File: config.mk
export PLATFORM = ihp-sg13g2
export DESIGN_NAME = result_collector
export DESIGN_NICKNAME = d
export VERILOG_FILES = /design/src/rtl/result_collector_pkg.sv /design/src/rtl/result_fifo.sv /design/src/rtl/result_collector.sv
export SDC_FILE = /design/constraint.sdc
export NUM_CORES = 1
export LEC_CHECK = 0
export BUFFER_PORTS_ARGS = -buffer_cell sg13g2_buf_2
export CAP_MARGIN = 30
export CORE_MARGIN = 17
export CORE_UTILIZATION = 50
export DETAILED_ROUTE_END_ITERATION = 8
export PLACE_DENSITY = 0.72
export RECOVER_POWER = 50
export SYNTH_ARGS = -nofsm -noshare
export SYNTH_HDL_FRONTEND = slang
export SYNTH_SLANG_ARGS = --single-unit
File: constraint.sdc
create_clock -name clk -period 2.65 [get_ports clk]
set_clock_uncertainty 0.1 [all_clocks]
set_input_delay 0.53 -clock clk [delete_from_list [all_inputs] [get_ports clk]]
set_output_delay 0.53 -clock clk [all_outputs]
set_load 0.1 [all_outputs]
File: src/rtl/result_collector_pkg.sv
// Shared definitions for the result collector: FSM encoding and default sizing.
// Latency: n/a (types and constants only).
// Backpressure: n/a.
package result_collector_pkg;

    localparam int DEF_WIDTH = 16;
    localparam int DEF_WORDS = 4;

    typedef enum logic [2:0] {
        IDLE  = 3'd0,
        START = 3'd1,
        RUN   = 3'd2,
        FLUSH = 3'd3
    } state_t;

endpackage

File: src/rtl/result_fifo.sv
// Generic synchronous FIFO with registered storage, wrapping pointers and occupancy count.
// Latency: a word pushed at an edge is at the head right after that edge when the FIFO was empty.
// Backpressure: push while full is dropped unless a pop happens in the same cycle.
module result_fifo #(
    parameter int WIDTH = 16,
    parameter int DEPTH = 4
) (
    input  logic                       clk,
    input  logic                       rst,
    input  logic                       push,
    input  logic [WIDTH-1:0]           push_data,
    input  logic                       pop,
    output logic [WIDTH-1:0]           head_data,
    output logic                       full,
    output logic                       empty,
    output logic [$clog2(DEPTH+1)-1:0] count
);

    localparam int PW = (DEPTH > 1) ? $clog2(DEPTH) : 1;
    localparam int CW = $clog2(DEPTH + 1);

    logic [WIDTH-1:0] mem [DEPTH];
    logic [PW-1:0]    wr_ptr;
    logic [PW-1:0]    rd_ptr;
    logic             push_ok;
    logic             pop_ok;

    // Pointers wrap modulo DEPTH so non-power-of-two depths work too.
    function automatic logic [PW-1:0] ptr_inc(input logic [PW-1:0] p);
        return (p == PW'(DEPTH - 1)) ? '0 : p + PW'(1);
    endfunction

    assign empty     = (count == '0);
    assign full      = (count == CW'(DEPTH));
    assign pop_ok    = pop && !empty;
    // A pop in the same cycle frees the slot, so a push into a full FIFO is legal then.
    assign push_ok   = push && (!full || pop_ok);
    assign head_data = mem[rd_ptr];

    // Storage array; cleared on reset so the head reads zero out of reset.
    always_ff @(posedge clk or negedge rst) begin
        if (!rst) begin
            for (int i = 0; i < DEPTH; i++) begin
                mem[i] <= '0;
            end
        end else if (push_ok) begin
            mem[wr_ptr] <= push_data;
        end
    end

    // Read/write pointers and occupancy tracking.
    always_ff @(posedge clk or negedge rst) begin
        if (!rst) begin
            wr_ptr <= '0;
            rd_ptr <= '0;
            count  <= '0;
        end else begin
            if (push_ok) wr_ptr <= ptr_inc(wr_ptr);
            if (pop_ok)  rd_ptr <= ptr_inc(rd_ptr);
            case ({push_ok, pop_ok})
                2'b10:   count <= count + CW'(1);
                2'b01:   count <= count - CW'(1);
                default: count <= count;
            endcase
        end
    end

endmodule

File: src/rtl/result_collector.sv
// Starts the wrapper, collects WORDS result words per job into a FIFO and streams them downstream.
// Latency: a word written at edge N is offered on out_valid from edge N (sampled at N+1) when the FIFO is empty.
// Backpressure: out_ready stalls the FIFO; a write into a full FIFO without a pop is dropped and flags err.
module result_collector
    import result_collector_pkg::*;
#(
    parameter int WIDTH = DEF_WIDTH,
    parameter int WORDS = DEF_WORDS
) (
    input  logic             clk,
    input  logic             rst,
    input  logic             go,
    output logic             w_start,
    input  logic             wDone,
    input  logic             wr_req,
    input  logic [WIDTH-1:0] wr_data,
    output logic             out_valid,
    output logic [WIDTH-1:0] out_data,
    output logic             out_last,
    input  logic             out_ready,
    output logic             busy,
    output logic             err
);

    localparam int JW = $clog2(WORDS) + 1;

    state_t                     state;
    state_t                     state_nxt;
    logic [JW-1:0]              job_cnt;
    logic                       go_ok;
    logic                       push;
    logic                       pop;
    logic                       overflow;
    logic                       fifo_full;
    logic                       fifo_empty;
    logic [WIDTH:0]             fifo_head;
    logic [$clog2(WORDS+1)-1:0] fifo_count;

    assign go_ok    = (state == IDLE) && go && wDone;
    assign push     = (state == RUN) && wr_req;
    assign pop      = out_valid && out_ready;
    assign overflow = push && fifo_full && !pop;

    // Each entry carries a last flag alongside the data, fixed when the word is written.
    result_fifo #(
        .WIDTH (WIDTH + 1),
        .DEPTH (WORDS)
    ) u_fifo (
        .clk       (clk),
        .rst       (rst),
        .push      (push),
        .push_data ({(job_cnt == JW'(WORDS - 1)), wr_data}),
        .pop       (pop),
        .head_data (fifo_head),
        .full      (fifo_full),
        .empty     (fifo_empty),
        .count     (fifo_count)
    );

    assign out_valid = !fifo_empty;
    assign out_data  = fifo_head[WIDTH-1:0];
    assign out_last  = fifo_head[WIDTH] && !fifo_empty;

    // FSM state register.
    always_ff @(posedge clk or negedge rst) begin
        if (!rst) state <= IDLE;
        else      state <= state_nxt;
    end

    // Next-state logic and state-decoded outputs.
    always_comb begin
        state_nxt = state;
        w_start   = 1'b0;
        busy      = 1'b1;
        case (state)
            IDLE: begin
                busy = 1'b0;
                if (go_ok) state_nxt = START;
            end
            START: begin
                w_start = 1'b1;
                // Wrapper has left idle once wDone drops; release start after that.
                if (!wDone) state_nxt = RUN;
            end
            RUN: begin
                if (wr_req && (job_cnt == JW'(WORDS - 1))) state_nxt = FLUSH;
            end
            FLUSH: begin
                if ((fifo_count == '0) && wDone) state_nxt = IDLE;
            end
            default: state_nxt = IDLE;
        endcase
    end

    // Job word counter; counts dropped words too so an overflowing job still terminates.
    always_ff @(posedge clk or negedge rst) begin
        if (!rst)       job_cnt <= '0;
        else if (go_ok) job_cnt <= '0;
        else if (push)  job_cnt <= job_cnt + JW'(1);
    end

    // Sticky error: set on overflow or stray writes, cleared only by an accepted go.
    always_ff @(posedge clk or negedge rst) begin
        if (!rst)                                     err <= 1'b0;
        else if (go_ok)                               err <= 1'b0;
        else if (overflow || (wr_req && state != RUN)) err <= 1'b1;
    end

endmodule

==> results.rst, run 1 <==
.. list-table::
   :header-rows: 1

   * - Metric
     - Value
   * - Final GP Congestion
     - 0.505
   * - First-iteration detailed-routing DRC count
     - 73
   * - Final slew viol count
     - 0
   * - Highest metal layer used by the detailed router
     - Metal4
   * - Core area
     - 13000 sq um
   * - First-pass GRT wire length
     - 16400 microns
   * - Maximum number of pins on one net before global-route repair
     - 17
   * - Io pins
     - 43
   * - CP Class
     - reg2out
   * - Sequential cell area fraction in the yosys report
     - 0.597
   * - Buffer depth of the longest clock path
     - 2
   * - Net count of the finished layout
     - 344
   * - Number of antenna diodes
     - 0
   * - Maximum VDD drop
     - 6520 uV
   * - Clock net sink count
     - 81
   * - Hold-critical path endpoint
     - err
   * - Routed Metal2 length
     - 5400 microns
   * - Worst skew pair latency
     - 340 ps
   * - Clock Tree Root
     - buf_4
   * - Die Outline Area
     - 22300 sq um
   * - Depth of the worst register-to-register path
     - 6
   * - Post-detailed-route DRC marker count
     - 0
   * - Number of cells produced by synthesis
     - 246
   * - Total via count in the routed design
     - 2143
   * - Setup TNS
     - 0 ps
   * - Sum of net half-perimeters after detailed placement
     - 7400 microns
   * - Number of antenna violations at the first check in global routing
     - 0
   * - Wirelength per Cell
     - 30.3 microns
   * - Via density
     - 6.40
   * - Gr usage total
     - 0.0666
   * - Mean Syn Cell Area
     - 27.0 sq um
   * - Worst-case hold slack
     - 188 ps
   * - Destination of the worst register-to-register timing path
     - u_fifo.mem[57]
   * - Hold WC Path Type
     - reg2reg
   * - RSZ-0062 raised after global routing
     - no
   * - Initial DRT Pass Iterations
     - 4
   * - Largest incremental delay on the critical path
     - 400 ps
   * - Count of cell types in the netlist
     - 24
   * - Effective utilization at floorplan
     - 0.511
   * - Critical Path, Cell by Cell
     - buf_1 > mux4_1 > buf_2
   * - Number of hold buffers added after cts
     - 0
   * - Die span in x
     - 149 microns
   * - Crit share post-route
     - 0.822
   * - Pwr Density
     - 745 nW/um^2
   * - Final setup violation count
     - 0
   * - Vias in the first global route
     - 2510
   * - Worst hold path cell count
     - 2
   * - Syn_nets
     - 268
   * - R2R Path Start
     - state[1]
   * - CTS clock-pin slew for the worst setup and hold paths
     - 30 ps
   * - CTS Buf Count
     - 17
   * - Minimum clock period after layout
     - 2180 ps
   * - Post-route cell area
     - 7570 sq um
   * - Leakage dissipation
     - 395 nW
   * - CP max stage cell
     - dfrbpq_1
   * - Overflow left after global routing
     - 0
   * - Chip Height
     - 149 microns
   * - Layout cell share with drive strength beyond 1
     - 0.185
   * - Post-DRT Antenna Nets
     - 0
   * - Growth of design area from synthesis to finish
     - 13.8%
   * - Max Cap Viol
     - 0
   * - Fmax
     - 459 MHz
   * - Crit path max fanout
     - 8
   * - Outcome
     - finished with violations
   * - Metal3 WL post-DR
     - 4680 microns
   * - Hold violation count in the final report
     - 0
   * - Post-synthesis instance area
     - 6650 sq um
   * - Final instance count without filler cells
     - 335
   * - Number of setup buffers added after CTS
     - 0
   * - Max-fanout violation count
     - 1
   * - Flip-flop and latch count after synthesis
     - 81
   * - Critical path data arrival time
     - 1550 ps
   * - H-tree levels
     - 4
   * - Tap cell count
     - 0
   * - Violated checks
     - fanout limit
   * - CTS tree
     - done
   * - Resized cells post-CTS
     - 0
   * - Number of placed cells counting well taps
     - 303
   * - Routed WL
     - 10200 microns
   * - Count of input and output buffers
     - 42
   * - Hold path start
     - err
   * - WP data required
     - 2020 ps
   * - Kind of end point of the critical path
     - primary output
   * - Metal4 wire length
     - 62 microns
   * - Worst R2R Setup Slack
     - 870 ps
   * - Rel. slew slack
     - 0.834
   * - Slew at the pin closest to its max-slew limit
     - 416 ps
   * - Yosys warning total
     - 1
   * - DP Area
     - 7100 sq um
   * - Placement Rows
     - 30
   * - Element type at the critical path start
     - flip-flop
critical path: cells and delay by family, from the launching register on:
kind / cells / cell delay (ps)
DFF: 1 / 400
muxes: 1 / 300
buffers and inverters: 2 / 510
cell usage in the layout (no fill, tap or decap), types with 5 or more instances in the layout:
master and count:
mux4_1 17, buf_1 26, nand3_1 5, dfrbpq_1 81, xnor2_1 6, inv_1 21, buf_2 44, nor2_1 9
a21oi_1 5, buf_8 16, nand3b_1 5, nand2_1 7, o21ai_1 6, mux2_1 71
report_power, final:
part | internal, mW | total [mW] | switching [mW]
clock network | 0.472 | 0.802 | 0.329
registers | 2.46 | 2.70 | 0.242
logic | 0.824 | 2.13 | 1.31
metrics by stage:
stage                     power [mW]   util  worst slack [ps]
after global placement          4.84  0.546               612
after floorplan                 4.44      -               902
final                           5.64  0.582               473
after global routing            5.87  0.582               375
after detailed placement        4.87  0.546               562
after CTS                       5.68  0.582               447
cells by family after synthesis:
logic type / after synthesis / share of synthesized area
AOI/OAI and AO/OA: 14 / 0.0205
xor gates and xnor gates: 6 / 0.0131
buffers and inverters: 19 / 0.0265
DFF: 81 / 0.597
muxes: 88 / 0.291
and+or+nand+nor: 38 / 0.0521
worst max-delay path by stage:
stage,start,end,slack [ps],cells past startpoint
global route,u_fifo.rd_ptr[0],out_data[14],380,3
detailed placement,wr_req,u_fifo.mem[21],560,6
finish,u_fifo.rd_ptr[0],out_data[14],470,3
global placement,wr_req,u_fifo.mem[18],610,6
CTS,u_fifo.rd_ptr[0],out_data[14],450,3
floorplan,u_fifo.rd_ptr[0],out_data[0],900,3
synthesized netlist by cell type:
cell | count | share of area
nor2_1 | 9 | 0.0098
nor2b_1 | 2 | 0.0027
inv_1 | 6 | 0.0049
nand3b_1 | 5 | 0.0095
nor3_1 | 2 | 0.0027
a22oi_1 | 1 | 0.0016
buf_4 | 3 | 0.0065
buf_8 | 1 | 0.0035
a21o_1 | 2 | 0.0038
xnor2_1 | 6 | 0.013
and2_1 | 1 | 0.0014
dfrbpq_1 | 81 | 0.60
o21ai_1 | 6 | 0.0082
nand2b_1 | 3 | 0.0041
nand3_1 | 5 | 0.0068
nor3_2 | 1 | 0.0025
mux4_1 | 17 | 0.097
or2_1 | 2 | 0.0027
a21oi_1 | 5 | 0.0068
and4_1 | 1 | 0.0022
nand2_1 | 7 | 0.0076
mux2_1 | 71 | 0.19
buf_1 | 3 | 0.0033
buf_2 | 6 | 0.0082
flip-flops by register name, summed over array words and instances (netlist names):
name	cells
err	1
state	2
u_fifo.wr_ptr	2
u_fifo.count	3
u_fifo.rd_ptr	2
u_fifo.mem	68
job_cnt	3
per-layer routing:
metal,vias to the layer above,global-route usage
Metal1,1145,-
Metal3,10,0.110
Metal4,0,0
Metal5,-,0
Metal2,988,0.162
area by class of cell:
type,instances,area [sq um]
Fill cell,638,5440
Multi-Input combinational cell,146,2510
Sequential cell,81,3970
Clock buffer,17,392
Clock inverter,15,81.6
Inverter,6,32.7
Timing Repair Buffer,70,588
Power figures use the tool's default switching activity.
==> run 2: changes to the inputs <==
Clock period 2.65 ns to 2.2 ns, I/O delays scaled along.
==> results.rst, run 2 (same netlist as run 1, synthesis figures left out) <==
.. list-table::
   :header-rows: 1

   * - Metric
     - Value
   * - Number of hold buffers added after cts
     - 0 (unchanged)
   * - Tap cell count
     - 0 (unchanged)
   * - Resized cells post-CTS
     - 0 (unchanged)
   * - Crit share post-route
     - 0.900
   * - Post-detailed-route DRC marker count
     - 0 (unchanged)
   * - Hold WC Path Type
     - reg2reg
   * - H-tree levels
     - 4 (unchanged)
   * - Commonest non-fill, non-tap cells in the layout
     - 81 x dfrbpq_1, 71 x mux2_1, 44 x buf_2
   * - Total via count in the routed design
     - 2101 (-2.0%)
   * - Clock net sink count
     - 81 (unchanged)
   * - CTS clock-pin slew for the worst setup and hold paths
     - 40 ps (about the same)
   * - Setup slack of the critical path after layout
     - 220 ps (-253 ps)
   * - First-pass GRT wire length
     - 15800 microns (-3.6%)
   * - Growth of design area from synthesis to finish
     - 14.1%
   * - Largest incremental delay on the critical path
     - 380 ps (-20 ps)
   * - Minimum clock period after layout
     - 1980 ps
   * - CP max stage cell
     - dfrbpq_1
   * - Initial DRT Pass Iterations
     - 4 (unchanged)
   * - Worst skew pair latency
     - 330 ps (about the same)
   * - Final GP Congestion
     - 0.506 (+0.22%)
   * - Chip Height
     - 149 microns (unchanged)
   * - Element type at the critical path start
     - flip-flop
   * - Io pins
     - 43 (unchanged)
   * - Via density
     - 6.27 (-2.0%)
   * - Setup TNS
     - 0 ps (unchanged)
   * - Cell repeated most along the worst path
     - buf_2
   * - Max Cap Viol
     - 0 (unchanged)
   * - Destination of the worst register-to-register timing path
     - u_fifo.mem[15]
   * - CTS Buf Count
     - 17 (unchanged)
   * - Worst hold path cell count
     - 2 (unchanged)
   * - Utilization after layout
     - 0.583 (+0.00167)
   * - Die span in x
     - 149 microns (unchanged)
   * - Critical path data arrival time
     - 1440 ps (-110 ps)
   * - Hold violation count in the final report
     - 0 (unchanged)
   * - CTS tree
     - done
   * - Critical Path, Cell by Cell
     - buf_2 > mux4_1 > buf_2
   * - RSZ-0062 raised after global routing
     - no
   * - Count of input and output buffers
     - 42 (unchanged)
   * - WP data required
     - 1660 ps (-360 ps)
   * - Rel. slew slack
     - 0.871 (+0.0371)
   * - Reg with most FFs
     - u_fifo.mem
   * - Clock Tree Root
     - buf_4
   * - Worst slack at placement
     - 327 ps (-235 ps)
   * - Placement Rows
     - 30 (unchanged)
   * - Number of antenna diodes
     - 0 (unchanged)
   * - Die Outline Area
     - 22300 sq um (unchanged)
   * - Core area
     - 13000 sq um (unchanged)
   * - Worst R2R Setup Slack
     - 530 ps (-340 ps)
   * - Fmax
     - 505 MHz
   * - Maximum VDD drop
     - 8730 uV (+34%)
   * - Layout cell share with drive strength beyond 1
     - 0.194 (+0.00896)
   * - Max-fanout violation count
     - 1 (unchanged)
   * - Overflow left after global routing
     - 0 (unchanged)
   * - Crit path max fanout
     - 8 (unchanged)
   * - Pwr Density
     - 893 nW/um^2 (+20%)
   * - Final slew viol count
     - 0 (unchanged)
   * - Violated checks
     - fanout limit
   * - Hold path start
     - err
   * - R2R Path Start
     - state[1]
   * - Kind of end point of the critical path
     - primary output
   * - Number of setup buffers added after CTS
     - 0 (unchanged)
   * - Effective utilization at floorplan
     - 0.511 (unchanged)
   * - Slew at the pin closest to its max-slew limit
     - 323 ps (-93.0 ps)
   * - Sum of net half-perimeters after detailed placement
     - 7300 microns (-1.3%)
   * - Hold-critical path endpoint
     - err
   * - Net count of the finished layout
     - 344 (unchanged)
   * - Vias in the first global route
     - 2395 (-4.6%)
   * - Most common cell after layout, fill and taps aside
     - dfrbpq_1
   * - Max FFs per register
     - 68 (unchanged)
   * - Number of antenna violations at the first check in global routing
     - 0 (unchanged)
   * - Post-DRT Antenna Nets
     - 0 (unchanged)
   * - Largest regs
     - u_fifo.mem x68, job_cnt x3, u_fifo.count x3
   * - Final setup violation count
     - 0 (unchanged)
   * - Routed WL
     - 9910 microns (-2.4%)
   * - Leakage dissipation
     - 398 nW (+0.76%)
   * - Buffer depth of the longest clock path
     - 2 (unchanged)
   * - Maximum number of pins on one net before global-route repair
     - 17 (unchanged)
   * - Gr usage total
     - 0.0645 (-0.00213)
   * - Wirelength per Cell
     - 29.6 microns (-2.4%)
   * - CP Class
     - reg2out
   * - Depth of the worst register-to-register path
     - 5 (-1)
   * - First-iteration detailed-routing DRC count
     - 83 (+14%)
   * - Outcome
     - finished with violations
[run 2: changes by cell type in the layout (fill, tap and decap cells not counted)]
| cell | delta |
|---|---|
| buf_4 | +3 |
| buf_1 | -3 |
[run 2: worst max-delay path by stage]
stage,startpoint,end,depth (start not counted)
floorplan,u_fifo.rd_ptr[0],out_data[0],3
global placement,wr_req,u_fifo.mem[15],6
detailed placement,wr_req,u_fifo.mem[11],6
CTS,u_fifo.rd_ptr[0],out_data[14],3
global route,u_fifo.rd_ptr[0],out_data[9],3
finish,u_fifo.rd_ptr[0],out_data[14],3
[run 2: critical path, delay by kind of cell (launching register included)]
family / cells / cell delay [ps]
flops: 1 / 380
mux: 1 / 280
buf+inv: 2 / 440
[run 2: metrics by stage]
stage                     hold slack, ps  total power, mW  cells  instance area [sq um]
after floorplan                      186             5.34    246                   6650
after global placement               178             5.84    303                   7120
after detailed placement             181             5.86    303                   7120
after CTS                            175             6.83    335                   7590
after global routing                 172             7.05    335                   7590
final                                189             6.78    335                   7590
[run 2: area by class of cell]
| type | count | area, sq um |
|---|---|---|
| Fill cell | 614 | 5420 |
| Timing Repair Buffer | 70 | 610 |
| Clock buffer | 17 | 392 |
| Inverter | 6 | 32.7 |
| Sequential cell | 81 | 3970 |
| Clock inverter | 15 | 81.6 |
| Multi-Input combinational cell | 146 | 2510 |
[run 2: power breakdown]
part	internal [mW]	switching (mW)	total, mW
sequential	2.96	0.296	3.26
clock	0.569	0.400	0.969
combinational	0.999	1.55	2.55
total	4.53	2.25	6.78
[run 2: per-layer routing]
layer | vias up | part of all wire | wire, microns | track usage
Metal5 | - | 0 | 0 | 0
Metal4 | 0 | 0.0036 | 36 | 0
Metal3 | 18 | 0.46 | 4600 | 0.106
Metal2 | 940 | 0.53 | 5270 | 0.157
Metal1 | 1143 | - | - | -
==> run 3: changes to the inputs <==
--- a/config.mk
+++ b/config.mk
@@ -7,5 +7,5 @@
 export LEC_CHECK = 0
 export BUFFER_PORTS_ARGS = -buffer_cell sg13g2_buf_2
-export CAP_MARGIN = 30
+export CAP_MARGIN = 20
 export CORE_MARGIN = 17
 export CORE_UTILIZATION = 50
==> constraint.sdc (replaced) <==
create_clock -name clk -period 2 [get_ports clk]
set_clock_uncertainty 0.1 [all_clocks]
set_input_delay 0.4 -clock clk [delete_from_list [all_inputs] [get_ports clk]]
set_output_delay 0.4 -clock clk [all_outputs]
set_load 0.02 [all_outputs]
==> results.rst, run 3 (same netlist as run 1, synthesis figures left out) <==
.. list-table::
   :header-rows: 1

   * - Metric
     - Value
   * - Outcome
     - finished with violations
   * - Violated checks
     - fanout limit
   * - Critical path data arrival time
     - 1350 ps (-90 ps)
   * - Pwr Density
     - 848 nW/um^2 (-5.0%)
   * - Hold WC Path Type
     - in2reg
   * - Final GP Congestion
     - 0.504 (-0.45%)
   * - Worst hold path cell count
     - 3 (+1)
   * - Number of hold buffers added after cts
     - 0 (unchanged)
   * - Metal3 WL post-DR
     - 4570 microns (-0.72%)
   * - DP Area
     - 7160 sq um (+0.54%)
   * - Final slew viol count
     - 0 (unchanged)
   * - Count of input and output buffers
     - 42 (unchanged)
   * - Most common cell after layout, fill and taps aside
     - dfrbpq_1
   * - Destination of the worst register-to-register timing path
     - u_fifo.mem[15]
   * - Growth of design area from synthesis to finish
     - 14.6%
   * - Sum of net half-perimeters after detailed placement
     - 7410 microns (+1.6%)
   * - Layout cell share with drive strength beyond 1
     - 0.177 (-0.0170)
   * - Post-detailed-route DRC marker count
     - 0 (unchanged)
   * - Resized cells post-CTS
     - 0 (unchanged)
   * - Hold-critical path endpoint
     - err
   * - Maximum VDD drop
     - 5210 uV (-40%)
   * - Max-fanout violation count
     - 1 (unchanged)
   * - Clock Tree Root
     - buf_4
   * - Routed Metal2 length
     - 5400 microns (+2.5%)
   * - Io pins
     - 43 (unchanged)
   * - CTS Buf Count
     - 17 (unchanged)
   * - WP data required
     - 1500 ps (-160 ps)
   * - CTS clock-pin slew for the worst setup and hold paths
     - 30 ps (about the same)
   * - Initial DRT Pass Iterations
     - 4 (unchanged)
   * - Placement Rows
     - 30 (unchanged)
   * - Crit share post-route
     - 0.924
   * - Minimum clock period after layout
     - 1850 ps
   * - Worst-case hold slack
     - 150 ps (-39.5 ps)
   * - Post-DRT Antenna Nets
     - 0 (unchanged)
   * - Number of setup buffers added after CTS
     - 0 (unchanged)
   * - Die Outline Area
     - 22300 sq um (unchanged)
   * - Rel. slew slack
     - 0.878 (+0.00664)
   * - Total via count in the routed design
     - 2161 (+2.9%)
   * - Final setup violation count
     - 0 (unchanged)
   * - Routed WL
     - 10000 microns (+1.2%)
   * - Via density
     - 6.37 (+1.6%)
   * - H-tree levels
     - 4 (unchanged)
   * - Commonest non-fill, non-tap cells in the layout
     - 81 x dfrbpq_1, 71 x mux2_1, 40 x buf_2
   * - Worst skew pair latency
     - 340 ps (about the same)
   * - R2R Path Start
     - u_fifo.count[2]
   * - Wirelength per Cell
     - 29.6 microns (about the same)
   * - Hold violation count in the final report
     - 0 (unchanged)
   * - Kind of end point of the critical path
     - primary output
   * - RSZ-0062 raised after global routing
     - no
   * - Gr usage total
     - 0.0653 (+0.000862)
   * - Setup TNS
     - 0 ps (unchanged)
   * - Filler cells
     - 626 (+2.0%)
   * - Slew at the pin closest to its max-slew limit
     - 307 ps (-16.7 ps)
   * - Depth of the worst register-to-register path
     - 5 (unchanged)
   * - CP Class
     - reg2out
   * - Vias in the first global route
     - 2453 (+2.4%)
   * - First-pass GRT wire length
     - 16100 microns (+2.0%)
   * - Hold path start
     - wr_req
   * - Overflow left after global routing
     - 0 (unchanged)
   * - Clock net sink count
     - 81 (unchanged)
   * - Crit path max fanout
     - 7 (-1)
   * - Reg with most FFs
     - u_fifo.mem
   * - CTS tree
     - done
   * - Effective utilization at floorplan
     - 0.511 (unchanged)
   * - Largest regs
     - u_fifo.mem x68, job_cnt x3, u_fifo.count x3
   * - Metal4 wire length
     - 61 microns (+69%)
   * - Number of antenna diodes
     - 0 (unchanged)
   * - Buffer depth of the longest clock path
     - 2 (unchanged)
   * - Leakage dissipation
     - 394 nW (-1.0%)
   * - Max Cap Viol
     - 0 (unchanged)
   * - Chip Height
     - 149 microns (unchanged)
   * - Net count of the finished layout
     - 348 (+1.2%)
   * - Maximum number of pins on one net before global-route repair
     - 17 (unchanged)
   * - First-iteration detailed-routing DRC count
     - 78 (-6.0%)
   * - Tap cell count
     - 0 (unchanged)
   * - Die span in x
     - 149 microns (unchanged)
   * - Max FFs per register
     - 68 (unchanged)
   * - Post-route cell area
     - 7620 sq um (+0.43%)
   * - Fmax
     - 541 MHz
   * - Number of antenna violations at the first check in global routing
     - 0 (unchanged)
   * - Worst R2R Setup Slack
     - 540 ps (about the same)
   * - Core area
     - 13000 sq um (unchanged)
   * - Element type at the critical path start
     - flip-flop
run 3: changes by cell type in the layout (fill, tap and decap cells not counted):
cell / change
buf_1: +9
buf_2: -4
buf_4: -3
buf_8: +2
run 3: per-stage QoR:
| stage | instances | util | setup slack, ps | power (mW) |
|---|---|---|---|---|
| after floorplan | 246 | - | 517 | 4.87 |
| after global placement | 307 | 0.550 | 421 | 5.43 |
| after detailed placement | 307 | 0.550 | 372 | 5.47 |
| after CTS | 339 | 0.586 | 130 | 6.53 |
| after global routing | 339 | 0.586 | 75.1 | 6.78 |
| final | 339 | 0.586 | 152 | 6.47 |
run 3: per-layer routing:
layer | vias to the layer above | part of all wire | GRT usage
Metal4 | 0 | 0.0061 | 0
Metal1 | 1159 | - | -
Metal5 | - | 0 | 0
Metal2 | 989 | 0.54 | 0.160
Metal3 | 13 | 0.46 | 0.107
run 3: worst max path at each step:
stage                          start        endpoint  slack, ps
finish              u_fifo.rd_ptr[0]     out_data[2]        150
global route        u_fifo.rd_ptr[0]     out_data[2]         80
CTS                 u_fifo.rd_ptr[0]     out_data[2]        130
detailed placement            wr_req  u_fifo.mem[38]        370
global placement              wr_req  u_fifo.mem[39]        420
floorplan                  out_ready  u_fifo.mem[67]        520
run 3: cell type report:
| cell class | instances | area, sq um | area share |
|---|---|---|---|
| multi-input combinational | 146 | 2510 | 0.329 |
| inverter | 6 | 32.7 | 0.00428 |
| sequential | 81 | 3970 | 0.521 |
| clock buffer | 17 | 392 | 0.0514 |
| clock inverter | 15 | 81.6 | 0.0107 |
| timing repair buffer | 74 | 642 | 0.0843 |
run 3: worst max-delay path, cell delays in order, from the launching register on:
cell,delay [ps]
dfrbpq_1,370
buf_1,260
mux4_1,280
buf_2,100
run 3: report_power, final:
group | internal (mW) | switching [mW]
logic | 1.11 | 0.721
clock network | 0.625 | 0.427
registers | 3.26 | 0.321
total | 4.99 | 1.47
